File: config.mk
export PLATFORM = asap7
export DESIGN_NAME = ram_divide
export DESIGN_NICKNAME = d
export VERILOG_FILES = /design/src/rtl/ram_divide_pkg.sv /design/src/rtl/seq_div8.sv /design/src/rtl/ram_divide.sv
export SDC_FILE = /design/constraint.sdc
export NUM_CORES = 1
export LEC_CHECK = 0
export ABC_CLOCK_PERIOD_IN_PS = 600
export BUFFER_PORTS_ARGS = -buffer_cell BUFx2_ASAP7_75t_R
export CAP_MARGIN = 10
export CORE_MARGIN = 2
export CORE_UTILIZATION = 65
export CORNER = TC
export DETAILED_ROUTE_END_ITERATION = 10
export GPL_TIMING_DRIVEN = 0
export HOLD_SLACK_MARGIN = 12.0
export PLACE_DENSITY = 0.9
export REMOVE_ABC_BUFFERS = 1
export SETUP_SLACK_MARGIN = 20.0
export SLEW_MARGIN = 20
export SYNTH_ARGS = -nofsm -noshare
export SYNTH_HDL_FRONTEND = slang
export SYNTH_SLANG_ARGS = --single-unit
File: constraint.sdc
# times in ps, capacitances in fF
create_clock -name clk -period 600 [get_ports clk]
set_input_delay 30 -clock clk [delete_from_list [all_inputs] [get_ports clk]]
set_output_delay 30 -clock clk [all_outputs]
set_load 1 [all_outputs]
File: src/rtl/ram_divide_pkg.sv
// ram_divide_pkg: shared constants for the RAM-backed sequential divider.
//   DataWidth / AddrWidth : datapath and RAM/ROM address widths
//   state_e               : FSM state encoding, visible on st_out
//   div_rom()             : 8-entry divisor lookup table
package ram_divide_pkg;

    localparam int unsigned DataWidth = 8;
    localparam int unsigned AddrWidth = 3;
    localparam int unsigned Depth     = 8;

    typedef enum logic [3:0] {
        StIdle = 4'd0,
        StRead = 4'd1,
        StLoad = 4'd2,
        StDiv  = 4'd3,
        StDone = 4'd4
    } state_e;

    // Entry n lives at bits [8n+7:8n]; address 0 holds the zero divisor.
    localparam logic [Depth*DataWidth-1:0] DivRomTable = {
        8'd15, 8'd10, 8'd7, 8'd5, 8'd3, 8'd2, 8'd1, 8'd0
    };

    function automatic logic [DataWidth-1:0] div_rom(input logic [AddrWidth-1:0] adr);
        return DivRomTable[{adr, 3'b000} +: DataWidth];
    endfunction

endpackage

File: src/rtl/seq_div8.sv
// seq_div8: 8-bit unsigned restoring divider, one quotient bit per step, MSB first.
//   clk, rst         : clock, synchronous active-high reset
//   load             : capture dividend/divisor, clear partial remainder
//   step             : resolve the next quotient bit
//   dividend/divisor : operands sampled on load (divisor must be nonzero)
//   quotient         : valid after 8 steps
//   remainder        : valid after 8 steps
module seq_div8
    import ram_divide_pkg::*;
(
    input  logic                 clk,
    input  logic                 rst,
    input  logic                 load,
    input  logic                 step,
    input  logic [DataWidth-1:0] dividend,
    input  logic [DataWidth-1:0] divisor,
    output logic [DataWidth-1:0] quotient,
    output logic [DataWidth-1:0] remainder
);

    logic [DataWidth-1:0] rem_q;
    logic [DataWidth-1:0] quo_q;  // shifts dividend bits out, quotient bits in
    logic [DataWidth-1:0] dvs_q;

    // Shifted partial remainder needs the extra bit: with dividend 255 and a
    // large divisor it can reach 2*divisor-1 before the trial subtraction.
    logic [DataWidth:0]   partial;
    logic                 fits;
    logic [DataWidth-1:0] diff;
    logic [DataWidth-1:0] rem_d;

    always_comb begin
        partial = {rem_q, quo_q[DataWidth-1]};
        fits    = (partial >= {1'b0, dvs_q});
        // When it fits the true difference is below the divisor, so 8 bits suffice.
        diff    = partial[DataWidth-1:0] - dvs_q;
        rem_d   = fits ? diff : partial[DataWidth-1:0];
    end

    always_ff @(posedge clk) begin
        if (rst) begin
            rem_q <= '0;
            quo_q <= '0;
            dvs_q <= '0;
        end else if (load) begin
            rem_q <= '0;
            quo_q <= dividend;
            dvs_q <= divisor;
        end else if (step) begin
            rem_q <= rem_d;
            quo_q <= {quo_q[DataWidth-2:0], fits};
        end
    end

    assign quotient  = quo_q;
    assign remainder = rem_q;

endmodule

File: src/rtl/ram_divide.sv
// ram_divide: divides a RAM-resident dividend by a ROM divisor.
//   clk, rst              : clock, synchronous active-high reset (RAM not cleared)
//   start                 : request a divide, sampled in IDLE only
//   adr_ram, adr_div      : dividend RAM address, divisor ROM address
//   wr_en/wr_adr/wr_data  : external RAM write port, accepted in every state
//   quotient, remainder   : registered results, held until the next DONE
//   st_out                : FSM state code
//   busy, done, div_by_zero : status; done pulses one cycle after DONE
// Build option: define RAM_WRITEBACK_EN to write the quotient back into
// RAM[adr_ram] in DONE (an external write in the same cycle takes priority).
module ram_divide
    import ram_divide_pkg::*;
(
    input  logic                 clk,
    input  logic                 rst,
    input  logic                 start,
    input  logic [AddrWidth-1:0] adr_ram,
    input  logic [AddrWidth-1:0] adr_div,
    input  logic                 wr_en,
    input  logic [AddrWidth-1:0] wr_adr,
    input  logic [DataWidth-1:0] wr_data,
    output logic [DataWidth-1:0] quotient,
    output logic [DataWidth-1:0] remainder,
    output logic [3:0]           st_out,
    output logic                 busy,
    output logic                 done,
    output logic                 div_by_zero
);

    logic [DataWidth-1:0] ram [Depth];

    state_e               state_q;
    logic [AddrWidth-1:0] adr_ram_q;
    logic [AddrWidth-1:0] adr_div_q;
    logic [DataWidth-1:0] dividend_q;
    logic [DataWidth-1:0] divisor_q;
    logic [2:0]           step_cnt_q;
    logic [DataWidth-1:0] quotient_q;
    logic [DataWidth-1:0] remainder_q;
    logic                 dz_q;
    logic                 done_q;

    logic                 div_load;
    logic                 div_step;
    logic [DataWidth-1:0] div_quotient;
    logic [DataWidth-1:0] div_remainder;
    logic                 dz_now;
    logic [DataWidth-1:0] res_quotient;
    logic [DataWidth-1:0] res_remainder;

    always_comb begin
        div_load      = (state_q == StLoad);
        div_step      = (state_q == StDiv);
        dz_now        = (divisor_q == '0);
        res_quotient  = dz_now ? {DataWidth{1'b1}} : div_quotient;
        res_remainder = dz_now ? dividend_q : div_remainder;
    end

    seq_div8 u_seq_div8 (
        .clk       (clk),
        .rst       (rst),
        .load      (div_load),
        .step      (div_step),
        .dividend  (dividend_q),
        .divisor   (divisor_q),
        .quotient  (div_quotient),
        .remainder (div_remainder)
    );

    always_ff @(posedge clk) begin
        if (rst) begin
            state_q     <= StIdle;
            adr_ram_q   <= '0;
            adr_div_q   <= '0;
            dividend_q  <= '0;
            divisor_q   <= '0;
            step_cnt_q  <= '0;
            quotient_q  <= '0;
            remainder_q <= '0;
            dz_q        <= 1'b0;
            done_q      <= 1'b0;
        end else begin
            done_q <= 1'b0;
            unique case (state_q)
                StIdle: begin
                    if (start) begin
                        adr_ram_q <= adr_ram;
                        adr_div_q <= adr_div;
                        state_q   <= StRead;
                    end
                end
                StRead: begin
                    // Nonblocking read sees the RAM before any same-edge write.
                    dividend_q <= ram[adr_ram_q];
                    divisor_q  <= div_rom(adr_div_q);
                    state_q    <= StLoad;
                end
                StLoad: begin
                    step_cnt_q <= '0;
                    state_q    <= dz_now ? StDone : StDiv;
                end
                StDiv: begin
                    step_cnt_q <= step_cnt_q + 3'd1;
                    if (step_cnt_q == 3'd7) begin
                        state_q <= StDone;
                    end
                end
                StDone: begin
                    quotient_q  <= res_quotient;
                    remainder_q <= res_remainder;
                    dz_q        <= dz_now;
                    done_q      <= 1'b1;
                    state_q     <= StIdle;
                end
                default: state_q <= StIdle;
            endcase
        end
    end

    // RAM is deliberately outside the reset domain so contents survive rst.
    always_ff @(posedge clk) begin
        if (wr_en) begin
            ram[wr_adr] <= wr_data;
        end
`ifdef RAM_WRITEBACK_EN
        else if (!rst && state_q == StDone) begin
            ram[adr_ram_q] <= res_quotient;
        end
`endif
    end

    assign quotient    = quotient_q;
    assign remainder   = remainder_q;
    assign st_out      = state_q;
    assign busy        = (state_q != StIdle);
    assign done        = done_q;
    assign div_by_zero = dz_q;

endmodule

==> results.md, run 1 <==
- Initial Util: 66.9%
- CTS tree: done
- Clk root buf: BUFx4
- Mapped Cells: between 600 and 700
- Count leader, synth: DFFHQNx1
- CP startpoint: st_out[0]$_SDFFE_PP0P_
- Number of iterations in the first detailed-routing pass: 4
- DP Area: roughly 89 µm²
- Static leakage: 83.2 nW
- DRC viols: 0
- Count of final setup violators: 0
- Setup Skew: a little over 7 ps
- Core area: 130 µm²
- Ant diodes: 0
- Routed WL per cell: 1.89 µm
- Vias in the first global route: 5454
- Setup slack, reg-to-reg: about 260 ps
- Core Rows: 42
- M4 WL: 139 µm
- Setup crit end kind: register
- Critical Path RT: about 670 ps
- Slew Limit Fails: 0
- Input/output buffers: 42
- Ys flop type: DFFHQNx1
- Fin util: between 70% and 80%
- GP Congestion: 0.536
- Ys async rst share: 0%
- Unique masters post-synth: 33
- Startpoint type of the worst setup path: register
- Final period utilization: 56.4%
- Slew headroom: 44.1%
- Simple-Gate Fraction of Synth Area: 19.4%
- Largest net degree at the start of global routing: 35
- CTS Sinks: 126
- CTS clk-pin slew, worst paths: 13 ps
- Hold buffers post-CTS: 39
- Final WL: between 1.5 and 2 mm
- RR Endpoint: quotient[2]$_SDFFE_PP0P_
- Yosys warnings: 1
- Worst vdd ir: approximately 0.0031 V
- Detailed-routed wire length on M3: 805 µm
- Max-Cap Viols: 0
- Status: finished clean
- Register area share after synthesis: 42.1%
- Flops & latches, synth: 126
- Number of I/O pins: 44
- M2 WL: roughly 580 µm
- Post-route antenna net violation count: 0
- R2R cell count: 4
- CTS Buffer Depth: 2
- Ranking of synthesized cells by area: DFFHQNx1 42%, OA211x2 9.6%, AO21x1 6.7%
- Tot Pwr: 702 µW
- GRT Overall Usage: approximately 7.9%
- Critical path class: register to register
- TritonCTS Buffers: 17
- Tightest Pin Transition: ~180 ps
- Worst min path class: primary input to register
- H-tree levels: 4
- Worst-Skew Late Latency: 85 ps
- Resized Gates After CTS: 0
- Synthesis-to-finish area growth: 11.1%
- DP Worst Slack: 264 ps
- Final hold vios: 0
- Pwr/cell area: between 7000 and 8000 nW/µm²
- Non-Filler Cell Area, Final: 97.0 µm²
- Unrepaired setup endpoints after global routing: false
- Layout net count: roughly 750
- Avg Cell Area, Syn: 0.130 µm²
- Crit path to: quotient[2]$_SDFFE_PP0P_
- Adder-Cell Fraction of Synth Area: less than 1%
- DRT iter0 DRCs: between 100 and 150
- Peak Freq: roughly 3000 MHz
- Post-route minimum period: between 300 and 400 ps
- Top-area cell type share of the netlist area: a little over two fifths
- Chip Width: 15.6 µm
- Largest family of logic cells by synthesized area: compound AO/OA/AOI/OAI gates
- Compound-cell area share of the yosys netlist: ~28%
- Vias: between 5000 and 6000
- Xor and xnor area share after synthesis: 0.919%
- Vias per std cell: a little over 7
- Grt ovf: 0
- DP HPWL: around 1.1 mm
- CP arrival: slightly above 400 ps
- Share of cells above drive strength 1: 34.1%
- Most instantiated cells after synthesis: 126 x DFFHQNx1, 85 x INVx1, 72 x OA211x2
- Die Y: 15.6 µm
- Worst Path Max Fanout: 17
- First-pass GRT wire length: 2.55 mm
- Setup WS post-layout: 262 ps
- Mapped Area: 87.3 µm²
- Setup bufs post-CTS: 0
- Setup TNS: 0 ps
- Critical register-to-register path startpoint: st_out[0]$_SDFFE_PP0P_
- Hold Path Origin: rst
- Area leader, netlist: DFFHQNx1
- Die area: 243 µm²
==> layer usage <==
| layer | track usage (%) | share of wire, % | up-vias |
|---|---|---|---|
| M1 | - | - | 2387 |
| M2 | 17.0 | 37 | 3127 |
| M6 | 0 | 0 | 0 |
| M5 | 2.19 | 2.4 | 0 |
| M4 | 2.33 | 8.9 | 47 |
| M7 | 0 | 0 | - |
| M3 | 16.7 | 52 | 340 |
==> worst min path at each step <==
stage / to / depth (start not counted)
6_report: st_out[0]$_SDFFE_PP0P_ / 2
5_1_grt: ram[6][7]$_DFFE_PP_ / 4
3_5_place_dp: remainder[5]$_SDFFE_PP0P_ / 1
2_1_floorplan: st_out[0]$_SDFFE_PP0P_ / 1
4_1_cts: ram[0][0]$_DFFE_PP_ / 4
3_3_place_gp: remainder[5]$_SDFFE_PP0P_ / 1
==> cell families (layout without fill, tap and decap cells) <==
logic type	count (synthesis)	count (layout)
xor+xnor	5	5
flops	126	126
other cells	1	1
buf+inv	134	205
simple gates	191	191
fa+ha+maj	1	1
compound gates	211	211
==> layout by cell type (no fill, tap or decap), types with 8 or more instances in the layout <==
cell type,synthesis,layout
DFFHQNx1,126,125
BUFx2,38,94
INVx1,85,85
OA211x2,72,72
AO21x1,67,67
NAND2x1,64,64
NOR2x1,56,56
AOI211x1,26,26
OR3x1,22,22
OA21x2,21,21
OR2x2,16,16
BUFx10,0,16
AND2x2,13,13
AND3x1,9,9
AOI21x1,9,9
AO221x1,8,8
==> stage by stage <==
stage / instances / hold WS (ps)
6_report: 824 / 14.4
5_1_grt: 824 / 12.1
4_1_cts: 819 / 12.1
3_5_place_dp: 751 / 58.7
3_3_place_gp: 749 / 58.2
2_1_floorplan: 623 / 24.7
==> worst max-delay path, stage by stage, from the launching register on <==
cell      delay, ps
DFFHQNx1         97
INVx1            74
OR3x1            90
AO221x1          46
INVx1            10
==> state kept, by name (all words and copies together) (netlist names), 4 cells and up <==
name,count
ram,64
u_seq_div8.dvs_q,4
quotient,8
remainder,8
u_seq_div8.quotient,8
divisor_q,4
u_seq_div8.remainder,8
dividend_q,8
==> area by class of cell <==
cell class	instances	area, µm²
inverter	88	3.91
tie	1	0.0437
clock inverter	1	0.0729
fill	608	33.4
tap	84	2.45
sequential	126	36.8
multi-input combinational	408	42.6
clock buffer	28	4.30
timing repair buffer	88	6.82
==> where the power goes <==
group          internal (mW)  switching, mW  total [mW]
clock network          0.139         0.0903       0.229
logic                 0.0780         0.0601       0.138
registers              0.304         0.0313       0.335
No activity file was read; power rests on OpenSTA's default activity.
==> run 2: changes to the inputs <==
- ABC_CLOCK_PERIOD_IN_PS: 600 -> 274
- CORE_UTILIZATION: 65 -> 55
- PLACE_DENSITY: 0.9 -> 0.81
- clock period: 600 -> 274 ps (I/O delays scaled with it)
==> results.md, run 2 (same netlist as run 1, synthesis figures left out) <==
- Reg with most FFs: ram
- Critical path class: register to register
- Number of I/O pins: 44 (unchanged)
- Post-route insts no fill: 872 (+5.8%)
- Worst vdd ir: 0.00518 V (+70%)
- Hold slack final: 13.0 ps (-1.45 ps)
- Critical register-to-register path startpoint: u_seq_div8.quotient[7]$_SDFFE_PP0P_
- Static leakage: 92.9 nW (+12%)
- Input/output buffers: 42 (unchanged)
- Core area: 156 µm² (+19%)
- Clk root buf: BUFx4
- Share of cells above drive strength 1: 39.9% (+5.8 points)
- Setup Skew: 5.40 ps (-1.83 ps)
- CP startpoint: u_seq_div8.quotient[7]$_SDFFE_PP0P_
- Worst Path Max Fanout: 6 (-11)
- Vias in the first global route: 5793 (+6.2%)
- Largest net degree at the start of global routing: 35 (unchanged)
- Post-route minimum period: 325 ps (-13.5 ps)
- Max reg flops: 64 (unchanged)
- RR Endpoint: u_seq_div8.remainder[3]$_SDFFE_PP0P_
- Die Y: 16.6 µm (+6.5%)
- Routed WL per cell: 1.94 µm (+2.7%)
- CTS Sinks: 126 (unchanged)
- Synthesis-to-finish area growth: 18.0%
- DRT iter0 DRCs: 157 (+9.0%)
- Tot Pwr: 1.66 mW (+140%)
- Layout net count: 791 (+5.2%)
- Status: finished with violations
- Crit-path slowest cell: DFFHQNx1
- Core Rows: 46 (+9.5%)
- Tightest Pin Transition: 173 ps (-5.66 ps)
- Worst-Skew Late Latency: 83 ps (-2 ps)
- Slew Limit Fails: 0 (unchanged)
- Setup WS post-layout: -50.6 ps (-312 ps)
- Ant diodes: 0 (unchanged)
- DP HPWL: 1.08 mm (+2.6%)
- Number of iterations in the first detailed-routing pass: 4 (unchanged)
- First-pass GRT wire length: 2.75 mm (+8.1%)
- Post-route antenna net violation count: 0 (unchanged)
- Most frequent cells in the layout: 122 x DFFHQNx1, 105 x BUFx2, 83 x INVx1
- Die area: 275 µm² (+13%)
- Max-Cap Viols: 0 (unchanged)
- Critical Path RT: 339 ps (-329 ps)
- Final WL: 1.70 mm (+8.7%)
- Initial Util: 56.1% (-11 points)
- Chip Width: 16.6 µm (+6.5%)
- Peak Freq: 3080 MHz (+4.2%)
- TritonCTS Buffers: 17 (unchanged)
- Max stage delay on crit path: 68 ps (-28 ps)
- Setup crit end kind: register
- Vias per std cell: 7.04 (-1.6%)
- Count of final setup violators: 9 (+9)
- Pwr/cell area: 16100 nW/µm² (+120%)
- CTS tree: done
- Unrepaired setup endpoints after global routing: true
- Vias: 6142 (+4.1%)
- DRC viols: 0 (unchanged)
- H-tree levels: 4 (unchanged)
- Worst min path class: primary input to register
- Commonest non-fill, non-tap cell in the layout: DFFHQNx1
- R2R cell count: 7 (+3)
- CP cell instances: AND2x2 > FAx1 > NOR2x1 > OA221x2 > OA211x2 > AO32x1 > AOI211x1
- CTS Buffer Depth: 2 (unchanged)
- Placed instance count: 759 (+1.1%)
- CTS clk-pin slew, worst paths: 15 ps (about the same)
- Fillers: 752 (+24%)
- Slew headroom: 45.9% (+1.8 points)
- Fin util: 66.2% (-8.2 points)
- Setup slack, reg-to-reg: -51 ps (-312 ps)
- CP arrival: 390 ps (-17 ps)
- Failing checks: setup timing
- GRT Overall Usage: 7.45% (-0.43 points)
- Crit path to: u_seq_div8.remainder[3]$_SDFFE_PP0P_
- Final hold vios: 0 (unchanged)
- Grt ovf: 0 (unchanged)
- GP Congestion: 0.539 (+0.45%)
- Final period utilization: 118% (+62 points)
- Startpoint type of the worst setup path: register
run 2: cell types whose count changed in the layout (fill, tap and decap cells not counted), moves of 4 or more:
cell / before / now
BUFx12f: 0 / 4
BUFx2: 94 / 105
BUFx3: 0 / 11
BUFx6f: 0 / 7
NAND2x1: 64 / 54
NAND2x2: 0 / 10
run 2: per-layer routing:
layer	vias up	track usage [%]	wire (µm)	part of all wire [%]
M3	299	16.0	893	53
M7	-	0	0	0
M5	0	1.81	31	1.8
M6	0	0	0	0
M4	41	2.30	124	7.3
M2	3333	15.8	645	38
M1	2469	-	-	-
run 2: worst max-delay path, delay by kind of cell, from the launching register on:
kind                     cells  cell delay, ps
AO/OA/AOI/OAI                4             137
adder cells (fa/ha/maj)      1              42
AND/OR/NAND/NOR              2              58
flip-flops                   1              68
run 2: power by group:
part | switching (mW) | leakage, nW | internal (mW)
logic | 0.150 | 56.9 | 0.197
registers | 0.0664 | 28.6 | 0.665
clock network | 0.212 | 7.45 | 0.368
run 2: through the flow:
stage / instance area, µm² / setup TNS [ps] / setup slack, ps
floorplan: 83.3 / -1412 / -127
global placement: 89.1 / -2478 / -172
detailed placement: 89.7 / -1383 / -60.6
CTS: 102 / -326 / -45.4
global route: 103 / -468 / -63.9
finish: 103 / -376 / -50.6
run 2: worst min-delay path by stage:
stage	startpoint	end	slack (ps)	cells after the start
CTS	adr_div[0]	adr_div_q[0]$_SDFFE_PP0P_	12	5
floorplan	rst	st_out[0]$_SDFFE_PP0P_	8	1
global placement	adr_div[2]	adr_div_q[2]$_SDFFE_PP0P_	50	2
global route	wr_data[4]	ram[6][4]$_DFFE_PP_	13	5
detailed placement	adr_ram[0]	adr_ram_q[0]$_SDFFE_PP0P_	44	2
finish	rst	divisor_q[0]$_SDFFE_PP0P_	13	3
run 2: timing repair:
item	in CTS	in global routing
endpoints found under the hold margin	93	5
pin swaps	24	19
cloned	5	0
resized for setup	25	8
hold buffers	56	4
setup endpoints to repair	51	18
setup buffers	15	3
run 2: layout make-up:
cell class	instances	area, µm²	area share [%]
Clock buffer	28	5.02	4.87
Sequential cell	126	36.8	35.7
Tap cell	92	2.68	2.60
Tie cell	1	0.0437	0.0425
Clock inverter	2	0.175	0.170
Multi-Input combinational cell	409	43.4	42.1
Timing Repair Buffer	126	10.9	10.6
Inverter	88	3.97	3.85
==> run 3: changes to the inputs <==
- ABC_CLOCK_PERIOD_IN_PS: 274 -> 370
- CORE_UTILIZATION: 55 -> 61
- PLACE_DENSITY: 0.81 -> 0.85
- clock period: 274 -> 370 ps (I/O delays scaled with it)
==> results.md, run 3 (same netlist as run 1, synthesis figures left out) <==
- Reg power frac: 43.3% (-0.8 points)
- Largest net degree at the start of global routing: 35 (unchanged)
- CTS clk-pin slew, worst paths: 15 ps (about the same)
- TritonCTS Buffers: 17 (unchanged)
- Worst vdd ir: 0.00522 V (+0.64%)
- Critical path class: register to register
- Grt ovf: 0 (unchanged)
- Sw Pwr: 318 µW (-26%)
- GRT Overall Usage: 7.72% (+0.28 points)
- Critical Path RT: 437 ps (+98 ps)
- Tightest Pin Transition: 176 ps (+2.87 ps)
- Share of cells above drive strength 1: 35.3% (-4.6 points)
- Number of I/O pins: 44 (unchanged)
- Pwr/cell area: 12600 nW/µm² (-22%)
- Vias in the first global route: 5712 (-1.4%)
- Placed instance count: 753 (-0.79%)
- Vias per std cell: 7.20 (+2.2%)
- Die Y: 16.0 µm (-3.8%)
- Initial Util: 63.3% (+7.2 points)
- Vias: 6048 (-1.5%)
- M2 Track Usage GR: 16.4% (+0.58 points)
- Reg with most FFs: ram
- DRT iter0 DRCs: 148 (-5.7%)
- Non-Filler Cell Area, Final: 99.4 µm² (-3.5%)
- Final hold vios: 0 (unchanged)
- Unrepaired setup endpoints after global routing: false
- GP Congestion: 0.530 (-1.6%)
- Multi-input gate area: 42.6 µm² (-1.7%)
- Worst min path class: primary input to register
- Final period utilization: 90.6% (-28 points)
- Chip Width: 16.0 µm (-3.8%)
- Count of final setup violators: 0 (-9)
- Setup bufs post-CTS: 0 (-15)
- Max reg flops: 64 (unchanged)
- Layout net count: 763 (-3.5%)
- CTS Buffer Depth: 2 (unchanged)
- Number of iterations in the first detailed-routing pass: 4 (unchanged)
- Sw frac: 25.4% (-0.41 points)
- Startpoint type of the worst setup path: register
- Fin util: 72.1% (+5.9 points)
- M3 Usage GRT: 16.4% (+0.47 points)
- CTS Sinks: 126 (unchanged)
- Routed WL per cell: 1.89 µm (-2.6%)
- Post-route insts no fill: 840 (-3.7%)
- DP Area: 89.5 µm² (-0.20%)
- Post-route minimum period: 335 ps (+10.7 ps)
- CTS tree: done
- Slew headroom: 45.0% (-0.90 points)
- Status: finished clean
- Core Rows: 43 (-6.5%)
- Static leakage: 86.6 nW (-6.8%)
- CP arrival: 402 ps (+12 ps)
- Clock network power share: 38.3% (+3.3 points)
- DRC viols: 0 (unchanged)
- H-tree levels: 4 (unchanged)
- Worst-Skew Late Latency: 86 ps (+3 ps)
- Logic pwr share: 18.4% (-2.6 points)
- Clk root buf: BUFx4
- Slew Limit Fails: 0 (unchanged)
- Setup crit end kind: register
- Most frequent cells in the layout: 125 x DFFHQNx1, 99 x BUFx2, 85 x INVx1
- Input/output buffers: 42 (unchanged)
- Reg area: 36.8 µm² (-0.12%)
- Setup Skew: 6.05 ps (+0.649 ps)
- Die area: 255 µm² (-7.5%)
- Commonest non-fill, non-tap cell in the layout: DFFHQNx1
- Synthesis-to-finish area growth: 13.9%
- Internal: 935 µW (-24%)
- Core area: 138 µm² (-11%)
- Worst Path Max Fanout: 11 (+5)
- Gr busiest metal: M3
- First-pass GRT wire length: 2.65 mm (-3.6%)
- DP HPWL: 1.06 mm (-1.5%)
- Max-Cap Viols: 0 (unchanged)
- Peak Freq: 2980 MHz (-3.2%)
- Final WL: 1.59 mm (-6.1%)
- Ant diodes: 0 (unchanged)
- Tot Pwr: 1.25 mW (-24%)
- Fillers: 631 (-16%)
- Global-route M4 utilization: 2.40% (+0.097 points)
- Post-route antenna net violation count: 0 (unchanged)
## run 3: power groups by stage
| stage | logic [mW] | clock network (mW) | registers, mW |
|---|---|---|---|
| CTS | 0.229 | 0.481 | 0.543 |
| detailed placement | 0.213 | 0 | 0.554 |
| floorplan | 0.178 | 0 | 0.552 |
| global route | 0.243 | 0.497 | 0.545 |
| finish | 0.231 | 0.480 | 0.543 |
| global placement | 0.202 | 0 | 0.557 |
## run 3: repair_timing
item | 4_1_cts | 5_1_grt
hold buffers | 55 | 0
resized for setup | 0 | 0
hold endpoints to repair | 93 | 0
## run 3: cell type report
type | count | area share [%]
Tie cell | 1 | 0.0440
Sequential cell | 126 | 37.0
Multi-Input combinational cell | 408 | 42.9
Inverter | 88 | 3.93
Timing Repair Buffer | 99 | 7.70
Clock buffer | 28 | 5.59
Clock inverter | 4 | 0.352
Tap cell | 86 | 2.52
## run 3: worst max-delay path, cell delays in order, from the launching register on
cell and delay (ps):
DFFHQNx1 70, AND2x2 35, FAx1 40, NOR2x1 22, OA221x2 39, OA211x2 54
AO32x1 41, AOI211x1 15
## run 3: path summary, 6_finish.rpt
path	start	to	slack, ps	depth (start not counted)
min	adr_ram[0]	adr_ram_q[0]$_SDFFE_PP0P_	17	5
min reg2reg	div_by_zero$_SDFFE_PP0P_	div_by_zero$_SDFFE_PP0P_	59	1
max reg2reg	u_seq_div8.quotient[7]$_SDFFE_PP0P_	u_seq_div8.remainder[3]$_SDFFE_PP0P_	35	7
max	u_seq_div8.quotient[7]$_SDFFE_PP0P_	u_seq_div8.remainder[3]$_SDFFE_PP0P_	35	7
## run 3: stage by stage
| step | hold slack (ps) | setup slack [ps] | setup TNS, ps |
|---|---|---|---|
| after CTS | 14.3 | 35.7 | 0 |
| after global routing | 13.0 | 23.8 | 0 |
| after detailed placement | 49.6 | 37.4 | 0 |
| final | 17.1 | 34.6 | 0 |
| after global placement | 54.3 | -75.4 | -572 |
| after floorplan | 13.2 | -30.8 | -242 |
## run 3: metal layers
metal,wire length (µm),share of wire (%)
M2,599,38
M3,832,52
M4,120,7.5
M5,39,2.5
M6,0,0
M7,0,0
